$ cat config.mk
export PLATFORM = asap7
export DESIGN_NAME = arbitro_rr_transaccion
export DESIGN_NICKNAME = d
export VERILOG_FILES = /design/src/rtl/arbitro_rr_transaccion.sv
export SDC_FILE = /design/constraint.sdc
export NUM_CORES = 1
export LEC_CHECK = 0
export BUFFER_PORTS_ARGS = -buffer_cell BUFx2_ASAP7_75t_R
export CORE_ASPECT_RATIO = 1.1
export CORE_UTILIZATION = 55
export CORNER = BC
export CTS_BUF_LIST = BUFx4_ASAP7_75t_R
export CTS_CLUSTER_SIZE = 20
export DETAILED_ROUTE_END_ITERATION = 6
export GPL_TIMING_DRIVEN = 0
export PLACE_DENSITY = 0.8
export SLEW_MARGIN = 20
export SYNTH_ARGS = -nofsm -noshare
export SYNTH_HDL_FRONTEND = slang
export SYNTH_SLANG_ARGS = --single-unit
$ cat constraint.sdc
# times in ps, capacitances in fF
create_clock -name clk -period 350 [get_ports clk]
set_input_delay 35 -clock clk [delete_from_list [all_inputs] [get_ports clk]]
set_output_delay 35 -clock clk [all_outputs]
set_load 0.5 [all_outputs]
$ cat src/rtl/arbitro_rr_transaccion.sv
// Round-robin burst scheduler moving words from the 4 FIFO-in heads to the 4 FIFO-out
// queues selected by each word's destination field, with almost_full backpressure.
module arbitro_rr_transaccion #(
    parameter int FIFO_WORD_SIZE = 10,
    parameter int MAX_BURST      = 4
) (
    input  logic                      clk,
    input  logic                      reset,
    input  logic                      active,
    input  logic [3:0]                fifo_in_empty,
    input  logic [FIFO_WORD_SIZE-1:0] fifo_in_data0,
    input  logic [FIFO_WORD_SIZE-1:0] fifo_in_data1,
    input  logic [FIFO_WORD_SIZE-1:0] fifo_in_data2,
    input  logic [FIFO_WORD_SIZE-1:0] fifo_in_data3,
    input  logic [3:0]                fifo_out_almost_full,
    output logic [3:0]                pop_in,
    output logic [3:0]                push_out,
    output logic [FIFO_WORD_SIZE-1:0] data_out,
    output logic [1:0]                grant_idx,
    output logic                      arb_idle
);

    localparam logic [0:0] ST_IDLE   = 1'b0;
    localparam logic [0:0] ST_BURST  = 1'b1;
    localparam logic [3:0] BURST_MAX = 4'(MAX_BURST);

    logic [0:0]                state_q, state_d;
    logic [1:0]                rr_ptr_q, rr_ptr_d;
    logic [1:0]                grant_q, grant_d;
    logic [3:0]                burst_cnt_q, burst_cnt_d;
    logic [3:0]                push_q, push_d;
    logic [FIFO_WORD_SIZE-1:0] data_q, data_d;
    logic                      arb_idle_q, arb_idle_d;

    logic [FIFO_WORD_SIZE-1:0] head_s [4];
    logic [3:0]                elig_s;
    logic                      pop_v_s;
    logic [1:0]                pop_idx_s;
    logic [2:0]                pick_s;
    logic [FIFO_WORD_SIZE-1:0] pop_word_s;

    function automatic logic [1:0] dest_of(input logic [FIFO_WORD_SIZE-1:0] word);
        return word[FIFO_WORD_SIZE-1 -: 2];
    endfunction

    // Returns {found, index} of the first request at or after start, wrapping mod 4.
    function automatic logic [2:0] rr_pick(input logic [3:0] req, input logic [1:0] start);
        logic [2:0] res;
        logic [1:0] idx;
        res = 3'b000;
        for (int k = 0; k < 4; k++) begin
            idx = start + 2'(k);
            if (!res[2] && req[idx]) begin
                res = {1'b1, idx};
            end else begin
                res = res;
            end
        end
        return res;
    endfunction

    assign head_s[0] = fifo_in_data0;
    assign head_s[1] = fifo_in_data1;
    assign head_s[2] = fifo_in_data2;
    assign head_s[3] = fifo_in_data3;

    // Per-input eligibility: enabled, has a word, and its target queue has room.
    always_comb begin
        elig_s = 4'b0000;
        for (int i = 0; i < 4; i++) begin
            elig_s[i] = active & ~fifo_in_empty[i] & ~fifo_out_almost_full[dest_of(head_s[i])];
        end
    end

    // Grant/burst state machine; searching from grant+1 puts the old grant last,
    // so it only wins again when it is the sole eligible input.
    always_comb begin
        state_d     = state_q;
        rr_ptr_d    = rr_ptr_q;
        grant_d     = grant_q;
        burst_cnt_d = burst_cnt_q;
        pop_v_s     = 1'b0;
        pop_idx_s   = grant_q;
        pick_s      = 3'b000;
        case (state_q)
            ST_IDLE: begin
                pick_s = rr_pick(elig_s, rr_ptr_q);
                if (pick_s[2]) begin
                    pop_v_s     = 1'b1;
                    pop_idx_s   = pick_s[1:0];
                    grant_d     = pick_s[1:0];
                    burst_cnt_d = 4'd1;
                    state_d     = ST_BURST;
                end else begin
                    state_d = ST_IDLE;
                end
            end
            ST_BURST: begin
                if (elig_s[grant_q] && (burst_cnt_q < BURST_MAX)) begin
                    pop_v_s     = 1'b1;
                    pop_idx_s   = grant_q;
                    burst_cnt_d = burst_cnt_q + 4'd1;
                end else begin
                    rr_ptr_d = grant_q + 2'd1;
                    pick_s   = rr_pick(elig_s, grant_q + 2'd1);
                    if (pick_s[2]) begin
                        pop_v_s     = 1'b1;
                        pop_idx_s   = pick_s[1:0];
                        grant_d     = pick_s[1:0];
                        burst_cnt_d = 4'd1;
                        state_d     = ST_BURST;
                    end else begin
                        burst_cnt_d = 4'd0;
                        state_d     = ST_IDLE;
                    end
                end
            end
            default: begin
                burst_cnt_d = 4'd0;
                state_d     = ST_IDLE;
            end
        endcase
    end

    // Pop strobe and next push/data for the word leaving this cycle.
    always_comb begin
        pop_word_s = head_s[pop_idx_s];
        if (pop_v_s && !reset) begin
            pop_in = 4'b0001 << pop_idx_s;
        end else begin
            pop_in = 4'b0000;
        end
        if (pop_v_s) begin
            push_d = 4'b0001 << dest_of(pop_word_s);
            data_d = pop_word_s;
        end else begin
            push_d = 4'b0000;
            data_d = data_q;
        end
        arb_idle_d = (state_d == ST_IDLE) && (&fifo_in_empty) && !pop_v_s;
    end

    // State and output registers; reset drops any word in flight.
    always_ff @(posedge clk or posedge reset) begin
        if (reset) begin
            state_q     <= ST_IDLE;
            rr_ptr_q    <= 2'd0;
            grant_q     <= 2'd0;
            burst_cnt_q <= 4'd0;
            push_q      <= 4'b0000;
            data_q      <= {FIFO_WORD_SIZE{1'b0}};
            arb_idle_q  <= 1'b1;
        end else begin
            state_q     <= state_d;
            rr_ptr_q    <= rr_ptr_d;
            grant_q     <= grant_d;
            burst_cnt_q <= burst_cnt_d;
            push_q      <= push_d;
            data_q      <= data_d;
            arb_idle_q  <= arb_idle_d;
        end
    end

    assign push_out  = push_q;
    assign data_out  = data_q;
    assign grant_idx = grant_q;
    assign arb_idle  = arb_idle_q;

endmodule

==> results of run 1 <==
[worst min-delay path by stage]
stage | slack (ps) | to | depth (start not counted)
floorplan | 34 | arb_idle | 1
global placement | 47 | arb_idle | 2
detailed placement | 47 | arb_idle | 2
CTS | 2 | arb_idle | 2
global route | 2 | arb_idle | 2
finish | 2 | arb_idle | 2
[cell families after synthesis]
family                 count (synthesis)  share of synthesized area
flip-flops                            23                      0.254
XOR/XNOR                               2                    0.00976
AND/OR/NAND/NOR                       89                      0.245
other                                  1                    0.00127
AO/OA/AOI/OAI                        111                      0.399
buffers and inverters                 51                     0.0908
[cells in the final DEF, fill, tap and decap left out, drive strengths merged]
cell	n
AO32	1
XNOR2	2
AOI211	4
AO22	5
NOR3	2
TIEHI	23
AND5	1
AO221	19
BUF	98
NOR2	11
OA211	27
OR2	2
AND2	24
AO211	1
OR4	1
AO31	1
AOI221	3
INV	37
NAND3	3
OA21	11
AOI22	7
NAND2	8
OR3	12
AO21	25
OAI21	6
AND4	7
AOI21	1
AND3	18
DFFASRHQN	23
[routing by layer]
| layer | up-vias | wire [um] |
|---|---|---|
| M1 | 1221 | - |
| M2 | 1661 | 267 |
| M3 | 221 | 421 |
| M4 | 43 | 94 |
| M5 | 0 | 47 |
| M6 | 0 | 0 |
| M7 | - | 0 |
[power by group]
| part | total [mW] | switching, mW | internal, mW |
|---|---|---|---|
| sequential | 0.182 | 0.0201 | 0.162 |
| clock | 0.0543 | 0.0326 | 0.0217 |
| combinational | 1.01 | 0.498 | 0.513 |
[through the flow]
stage	area [um2]	power [mW]	util	worst slack [ps]	setup TNS, ps
2_1_floorplan	35.3	0.981	-	56.6	0
3_3_place_gp	42.2	1.11	0.695	9.43	0
3_5_place_dp	42.2	1.12	0.695	7.73	0
4_1_cts	42.8	1.18	0.703	0.650	0
5_1_grt	43.9	1.29	0.721	-0.162	-0.162
6_report	43.9	1.25	0.721	10.4	0
[timing repair]
item                       CTS  global route
setup buffers                2             8
pin swaps                    3             5
setup endpoints to repair    4             4
hold buffers                 0             0
resized for setup            5            10
[critical path: cells and delay by family, from the launching register on]
family                    cells  cell delay (ps)
buffers and inverters         5               74
DFF                           1               46
and+or+nand+nor               3               50
xor gates and xnor gates      1               22
AOI/OAI and AO/OA             3               69
[flip-flops by register name, indices dropped and copies added (netlist names)]
name / count
state_q: 1
grant_idx: 2
rr_ptr_q: 2
arb_idle: 1
burst_cnt_q: 3
push_out: 4
data_out: 10
[cell type report]
type	instances	area, um2	share of cell area
inverters	36	1.72	0.0392
tie cells	23	1.01	0.0229
multi-input cells	202	22.6	0.515
repair buffers	81	6.05	0.138
plain buffers	14	1.65	0.0376
clock inverters	1	0.0583	0.00133
clock buffers	3	0.306	0.00698
well taps	60	1.75	0.0399
flip-flops and latches	23	8.72	0.199
==> impl_metrics.toml, run 1 <==
[sta]
setup-violations-final = 0
fin_skew_ps = 2.92
finalMaxSlewViolations = 0
final_hold_vio_count = 0
fin_hold_ws_ps = 2.32
final.period_utilization = 0.970
post_layout_min_period_ps = 340
worstMarginPinSlew_ps = 165
maxClockFrequency_mhz = 2940
slew_headroom = 0.484

[synthesis]
most_area_consuming_cells_after_synthesis = "DFFASRHQNx1_ASAP7_75t_R, OA211x2_ASAP7_75t_R, AO221x1_ASAP7_75t_R"
cell_with_the_most_instances_after_synthesis = "INVx1_ASAP7_75t_R"
synth_cell_type_count = 39
ys_seq_elements = 23
synth_sequential_area_ratio = 0.254
post_synth_inst_count = 277
yosysWarnings = 1
post_synth_instance_area_um2 = 34.4
synth_area_leader_cell = "DFFASRHQNx1_ASAP7_75t_R"
synthDominantCellAreaShare = 0.254
postSynthAreaPerCell_um2 = 0.124
synth_top_cells_by_count = "INVx1_ASAP7_75t_R, OA211x2_ASAP7_75t_R, AND2x2_ASAP7_75t_R"
synth_top_flop_cell = "DFFASRHQNx1_ASAP7_75t_R"
synth_async_sr_flop_share = 1.00

[placed_design]
globalplace.congestion = 0.543
place_hpwl_um = 668
dp_cells = 430
port-buffer-count = 71

[critical_path]
cpPeakStageDelay_ps = 46
r2r_startpoint = "grant_idx[1]"
path_common_cell = "BUFx6f_ASAP7_75t_R"
crit_path_cell_trace = "BUFx6f, AND2x2, OA211x2, OR3x1, BUFx6f, AOI211x1, XNOR2x1, OA21x2, INVx3, BUFx12f, AND3x1, BUFx2"
r2r_setup_slack_ps = 49
crit_end = "pop_in[1]"
cpMaxStageDelayCell = "DFFASRHQNx1_ASAP7_75t_R"
regToRegEndpoint = "push_out[0]"
timing.critical_path.required_ps = 315
criticalPathCategory = "flip-flop to primary output"
startpoint = "grant_idx[1]"
cp_data_arrival_time_ps = 305
start_kind = "flip-flop"
worst_setup_path_end_kind = "primary output"
critical_path.max_fanout = 10
worstRegToRegCells = 11

[finish]
antenna_diode_count = 0
post_route_cells_drive_above_1_share = 0.470
area_growth_pct = 27.7
fillCellCount = 379
design.final.nets = 435
final_cells = 443

[floorplanning]
die_h_um = 10.3
dieWidth_um = 9.54
coreArea_um2 = 60.8
number_of_top_level_design_ports = 72
floorplan.die_area_um2 = 98.1
placementRows = 30
floorplan.initialDensity = 0.565

[drt]
routed_wire_length_per_instance_um = 1.87
wl_um = 830
num_vias = 3146
antenna_left = 0
drt-initial-drc-count = 70
remaining_drc_errors = 0
drt-pass1-iter-count = 6
route.detailed.vias_per_inst = 7.10

[clocking]
clock-sinks = 23
insertion_delay_ps = 40
cts.path.max_buffers = 2
htree_num_levels = 1
clkSlewWorstSetupHoldPaths_ps = 20
numCtsBuffers = 3
cts_tree = "built"
clock-root-buffer = "BUFx4_ASAP7_75t_R"

[grt]
grt_first_pass_wirelength_um = 1320
grt.busiest_layer = "M2"
grt_use_m3 = 0.214
m4_usage = 0.0204
grt_remaining_overflow = 0
largest_net_degree_at_the_start_of_global_routing = 28
grtUsagem2 = 0.222
grtUsageTotal = 0.103
number_of_global_route_vias_before_repair = 2865

[flow_run]
cap_violations = 0

[power_and_ir_drop]
power.static_leakage_nw = 23.3
max-vdd-ir-drop_v = 0.00786
power-per-cell-area_nw_per_um2 = 28400

[run_status]
outcome = "completed"

[hold_path]
timing.hold.worst.class = "input port to flip-flop"
hp-start = "fifo_in_empty[1]"
Note: power is estimated with default switching activity, not from simulation.
==> inputs of run 2 (changes only) <==
Settings changed: CELL_PAD_IN_SITES_DETAIL_PLACEMENT set to 0, CELL_PAD_IN_SITES_GLOBAL_PLACEMENT set to 1, CORE_UTILIZATION 55 to 42.
==> impl_metrics.toml, run 2 (synthesized netlist as in run 1, its figures left out) <==
[floorplanning]
placementRows = 34
floorplan.initialDensity = 0.436
coreArea_um2 = 78.8
number_of_top_level_design_ports = 72
die_h_um = 11.5
dieWidth_um = 10.6
floorplan.die_area_um2 = 122

[sta]
setup-tns-final_ps = 0
maxClockFrequency_mhz = 2920
fin_skew_ps = 2.76
slew_headroom = 0.469
worstMarginPinSlew_ps = 170
finalMaxSlewViolations = 0
fin_hold_ws_ps = 3.90
rsz0062_at_grt = "no"
final.period_utilization = 0.979
post_layout_min_period_ps = 343
final_hold_vio_count = 0
setup-violations-final = 0

[critical_path]
timing.critical_path.required_ps = 315
start_kind = "flip-flop"
criticalPathCategory = "flip-flop to primary output"
cp_data_arrival_time_ps = 308
crit_path_cell_trace = "BUFx2, AND2x2, OA211x2, OR3x1, BUFx6f, AOI211x1, XNOR2x1, OA21x2, BUFx6f, AND3x1, BUFx2"
r2r_setup_slack_ps = 44
worst_setup_path_end_kind = "primary output"
cpMaxStageDelayCell = "DFFASRHQNx1_ASAP7_75t_R"
startpoint = "grant_idx[1]"
r2r_startpoint = "grant_idx[0]"
critical_path.max_fanout = 10
cpPeakStageDelay_ps = 40

[drt]
remaining_drc_errors = 0
drt-pass1-iter-count = 3
drt-initial-drc-count = 78
wl_um = 849
routed_wire_length_per_instance_um = 1.87
route.detailed.vias_per_inst = 6.85
num_vias = 3109
antenna_left = 0

[power_and_ir_drop]
max-vdd-ir-drop_v = 0.00560
power-per-cell-area_nw_per_um2 = 28100
power.total_mw = 1.23
power.static_leakage_nw = 23.1

[finish]
post_route_cells_drive_above_1_share = 0.474
fillCellCount = 502
mostFrequentLayoutCells = "BUFx2_ASAP7_75t_R, INVx1_ASAP7_75t_R, OA211x2_ASAP7_75t_R, DFFASRHQNx1_ASAP7_75t_R, TIEHIx1_ASAP7_75t_R"
area_growth_pct = 28.1
antenna_diode_count = 0
finish.utilization = 0.558
final_common_cell = "BUFx2_ASAP7_75t_R"
largest_reg_flops = 10
final_cells = 454
design.final.nets = 438

[clocking]
clock-root-buffer = "BUFx4_ASAP7_75t_R"
cts.path.max_buffers = 2
htree_num_levels = 1
cts_tree = "built"
insertion_delay_ps = 40
clock-sinks = 23
numCtsBuffers = 3
clkSlewWorstSetupHoldPaths_ps = 19

[hold_path]
hp-start = "fifo_in_empty[1]"
timing.hold.worst.class = "input port to flip-flop"

[run_status]
outcome = "completed"

[grt]
grtUsageTotal = 0.0837
grt_remaining_overflow = 0
grt_first_pass_wirelength_um = 1330
largest_net_degree_at_the_start_of_global_routing = 28
number_of_global_route_vias_before_repair = 2824

[placed_design]
globalplace.congestion = 0.543
place_hpwl_um = 692
dp_cells = 438
port-buffer-count = 71

[flow_run]
cap_violations = 0
==> run 2: cell type report <==
cell class	count	area, um2	area share
Sequential cell	23	8.72	0.198
Multi-Input combinational cell	202	22.6	0.513
Inverter	36	1.72	0.0391
Buffer	13	1.18	0.0268
Tie cell	23	1.01	0.0229
Clock buffer	4	0.408	0.00927
Tap cell	68	1.98	0.0450
Timing Repair Buffer	85	6.40	0.145
==> run 2: worst max-delay path: cells and delay by family (launching register included) <==
kind                      cells  cell delay, ps
buffers and inverters         4              70
AOI/OAI and AO/OA             3              68
and+or+nand+nor               3              60
DFF                           1              40
xor gates and xnor gates      1              22
==> run 2: routing by layer <==
| layer | track usage | share of wire | routed length [um] |
|---|---|---|---|
| M7 | 0 | 0 | 0 |
| M6 | 0 | 0 | 0 |
| M5 | 0.0229 | 0.028 | 24 |
| M4 | 0.0212 | 0.099 | 84 |
| M3 | 0.171 | 0.48 | 411 |
| M2 | 0.191 | 0.39 | 329 |
==> run 2: path summary, 6_finish.rpt <==
check / end / cells past startpoint
setup / recovery: pop_in[2] / 11
hold / removal: arb_idle / 2
setup reg to reg: push_out[0] / 11
hold reg to reg: data_out[3] / 2
max in group asynchronous: arb_idle / 2
min in group asynchronous: data_out[1] / 2
==> run 2: timing repair <==
item,CTS,global route
pin swaps,3,4
endpoints found under the setup margin,4,4
setup buffers,4,10
resized for setup,5,5
hold endpoints to repair,0,0
hold buffers,0,0
==> run 2: power breakdown <==
| group | switching [mW] | internal [mW] |
|---|---|---|
| sequential | 0.0180 | 0.162 |
| combinational | 0.496 | 0.501 |
| clock | 0.0308 | 0.0274 |
| total | 0.545 | 0.690 |
==> run 2: stage by stage <==
step | area, um2 | worst slack (ps)
floorplan | 35.3 | 56.6
global placement | 42.5 | 7.49
detailed placement | 42.5 | 6.84
CTS | 43.3 | 0.419
global route | 44.0 | 1.02
finish | 44.0 | 7.50
==> inputs of run 3 (changes only) <==
Settings changed: PLACE_DENSITY 0.8 to 0.91, SLEW_MARGIN 20 to 30.
==> impl_metrics.toml, run 3 (synthesized netlist as in run 1, its figures left out) <==
[critical_path]
crit_path_cell_trace = "AO221x1, OA211x2, OR3x1, BUFx6f, AOI211x1, XNOR2x1, OA21x2, INVx3, BUFx12f, AND3x1, BUFx2"
r2r_startpoint = "grant_idx[0]"
regToRegEndpoint = "push_out[0]"
worstRegToRegCells = 10
r2r_setup_slack_ps = 44
cpPeakStageDelay_ps = 59
critical_path.top_delay_family = "compound AO/OA/AOI/OAI gates"
critical_path_buffers_and_inverters = 4
criticalPathCategory = "flip-flop to primary output"
worst_setup_path_end_kind = "primary output"
startpoint = "grant_idx[0]"
timing.critical_path.required_ps = 315
start_kind = "flip-flop"
critical_path.max_fanout = 10
cpMaxStageDelayCell = "DFFASRHQNx1_ASAP7_75t_R"
cp_data_arrival_time_ps = 310

[power_and_ir_drop]
share_seq_of_total_power = 0.149
power-per-cell-area_nw_per_um2 = 28000
power.share.switching = 0.446
total_switching_power_uw = 545
power.total_mw = 1.22
cell_internal_pwr_uw = 678
pwr-share-comb = 0.808
power.static_leakage_nw = 22.9
clock_power_share = 0.043
max-vdd-ir-drop_v = 0.00594

[drt]
drt-initial-drc-count = 74
drt-pass1-iter-count = 4
antenna_left = 0
remaining_drc_errors = 0
num_vias = 3069
wl_um = 836
route.detailed.vias_per_inst = 6.85
routed_wire_length_per_instance_um = 1.87

[sta]
final_hold_vio_count = 0
fin_skew_ps = 2.40
worstMarginPinSlew_ps = 166
final.period_utilization = 0.986
finalMaxSlewViolations = 0
setup-violations-final = 0
maxClockFrequency_mhz = 2900
rsz0062_at_grt = "no"
slew_headroom = 0.482
post_layout_min_period_ps = 345
setup-tns-final_ps = 0

[hold_path]
hp-start = "fifo_in_empty[2]"
min_path_cells = 2
timing.hold.worst.class = "input port to flip-flop"
holdPathEnd = "arb_idle"

[placed_design]
port-buffer-count = 71
place_hpwl_um = 677
globalplace.congestion = 0.555
dp_cells = 438

[finish]
post_route_cells_drive_above_1_share = 0.461
area_growth_pct = 27.3
fillCellCount = 421
final_common_cell = "BUFx2_ASAP7_75t_R"
largest_reg_flops = 10
mostFrequentLayoutCells = "BUFx2_ASAP7_75t_R, INVx1_ASAP7_75t_R, OA211x2_ASAP7_75t_R, DFFASRHQNx1_ASAP7_75t_R, TIEHIx1_ASAP7_75t_R"
finish.utilization = 0.555
antenna_diode_count = 0
design.final.nets = 432
final_cells = 448

[clocking]
cts_tree = "built"
hold_buffers_post_cts = 0
insertion_delay_ps = 40
clkSlewWorstSetupHoldPaths_ps = 20
clock-root-buffer = "BUFx4_ASAP7_75t_R"
cts.path.max_buffers = 2
numCtsBuffers = 3
htree_num_levels = 1
clock-sinks = 23

[grt]
number_of_global_route_vias_before_repair = 2833
grtUsageTotal = 0.0804
largest_net_degree_at_the_start_of_global_routing = 28
grt_remaining_overflow = 0
grt_first_pass_wirelength_um = 1310

[floorplanning]
floorplan.die_area_um2 = 122
number_of_top_level_design_ports = 72
die_h_um = 11.5
dieWidth_um = 10.6
coreArea_um2 = 78.8
placementRows = 34
floorplan.initialDensity = 0.436

[run_status]
outcome = "completed"

[flow_run]
cap_violations = 0
[run 3: changes by cell type in the layout (fill, tap and decap cells not counted), sizes merged]
cell / before / now
BUF: 102 / 95
INV: 36 / 37
[run 3: power groups by stage]
stage	registers, mW	logic, mW	clock network (mW)
floorplan	0.182	0.799	0
global route	0.184	1.03	0.0552
CTS	0.181	0.959	0.0535
global placement	0.185	0.932	0
finish	0.182	0.988	0.0529
detailed placement	0.186	0.937	0
[run 3: metal layers]
layer	GRT usage	vias up	wire [um]
M1	-	1215	-
M2	0.189	1659	313
M3	0.160	177	395
M4	0.0192	18	101
M5	0.0229	0	24
M6	0	0	0
M7	0	-	0
[run 3: worst max path at each step]
stage | endpoint | depth (start not counted) | slack [ps]
after floorplan | pop_in[2] | 12 | 57
after CTS | pop_in[2] | 10 | 3
after global routing | pop_in[1] | 11 | 0.3
after global placement | pop_in[3] | 14 | 11
final | pop_in[1] | 11 | 5
after detailed placement | pop_in[2] | 14 | 11
[run 3: area by class of cell]
class,count,area (um2),share of cell area
inverters,36,1.69,0.0387
plain buffers,14,1.56,0.0357
tie cells,23,1.01,0.0230
multi-input cells,202,22.6,0.517
well taps,68,1.98,0.0454
repair buffers,78,5.79,0.132
clock inverters,1,0.0583,0.00133
flip-flops and latches,23,8.72,0.199
clock buffers,3,0.306,0.00700
[run 3: metrics by stage]
step / area [um2] / setup WS [ps] / hold WS (ps)
detailed placement: 42.5 / 11.0 / 48.3
floorplan: 35.3 / 56.6 / 33.9
CTS: 43.2 / 3.26 / 3.76
global route: 43.7 / 0.316 / 3.64
global placement: 42.5 / 10.5 / 47.9
finish: 43.7 / 5.01 / 4.35
[run 3: repair_timing]
| action | 4_1_cts | 5_1_grt |
|---|---|---|
| gates resized for setup | 7 | 4 |
| setup buffers | 4 | 3 |
| pin swaps | 3 | 1 |
| setup endpoints to repair | 4 | 4 |
[run 3: worst reg2reg max path, stage delays in order (launching register included)]
cell,delay (ps)
DFFASRHQNx1_ASAP7_75t_R,59
AO221x1_ASAP7_75t_R,29
OA211x2_ASAP7_75t_R,25
OR3x1_ASAP7_75t_R,21
BUFx6f_ASAP7_75t_R,16
AOI211x1_ASAP7_75t_R,19
BUFx3_ASAP7_75t_R,20
XNOR2x2_ASAP7_75t_R,35
OA211x2_ASAP7_75t_R,28
AO221x1_ASAP7_75t_R,24
OA211x2_ASAP7_75t_R,26
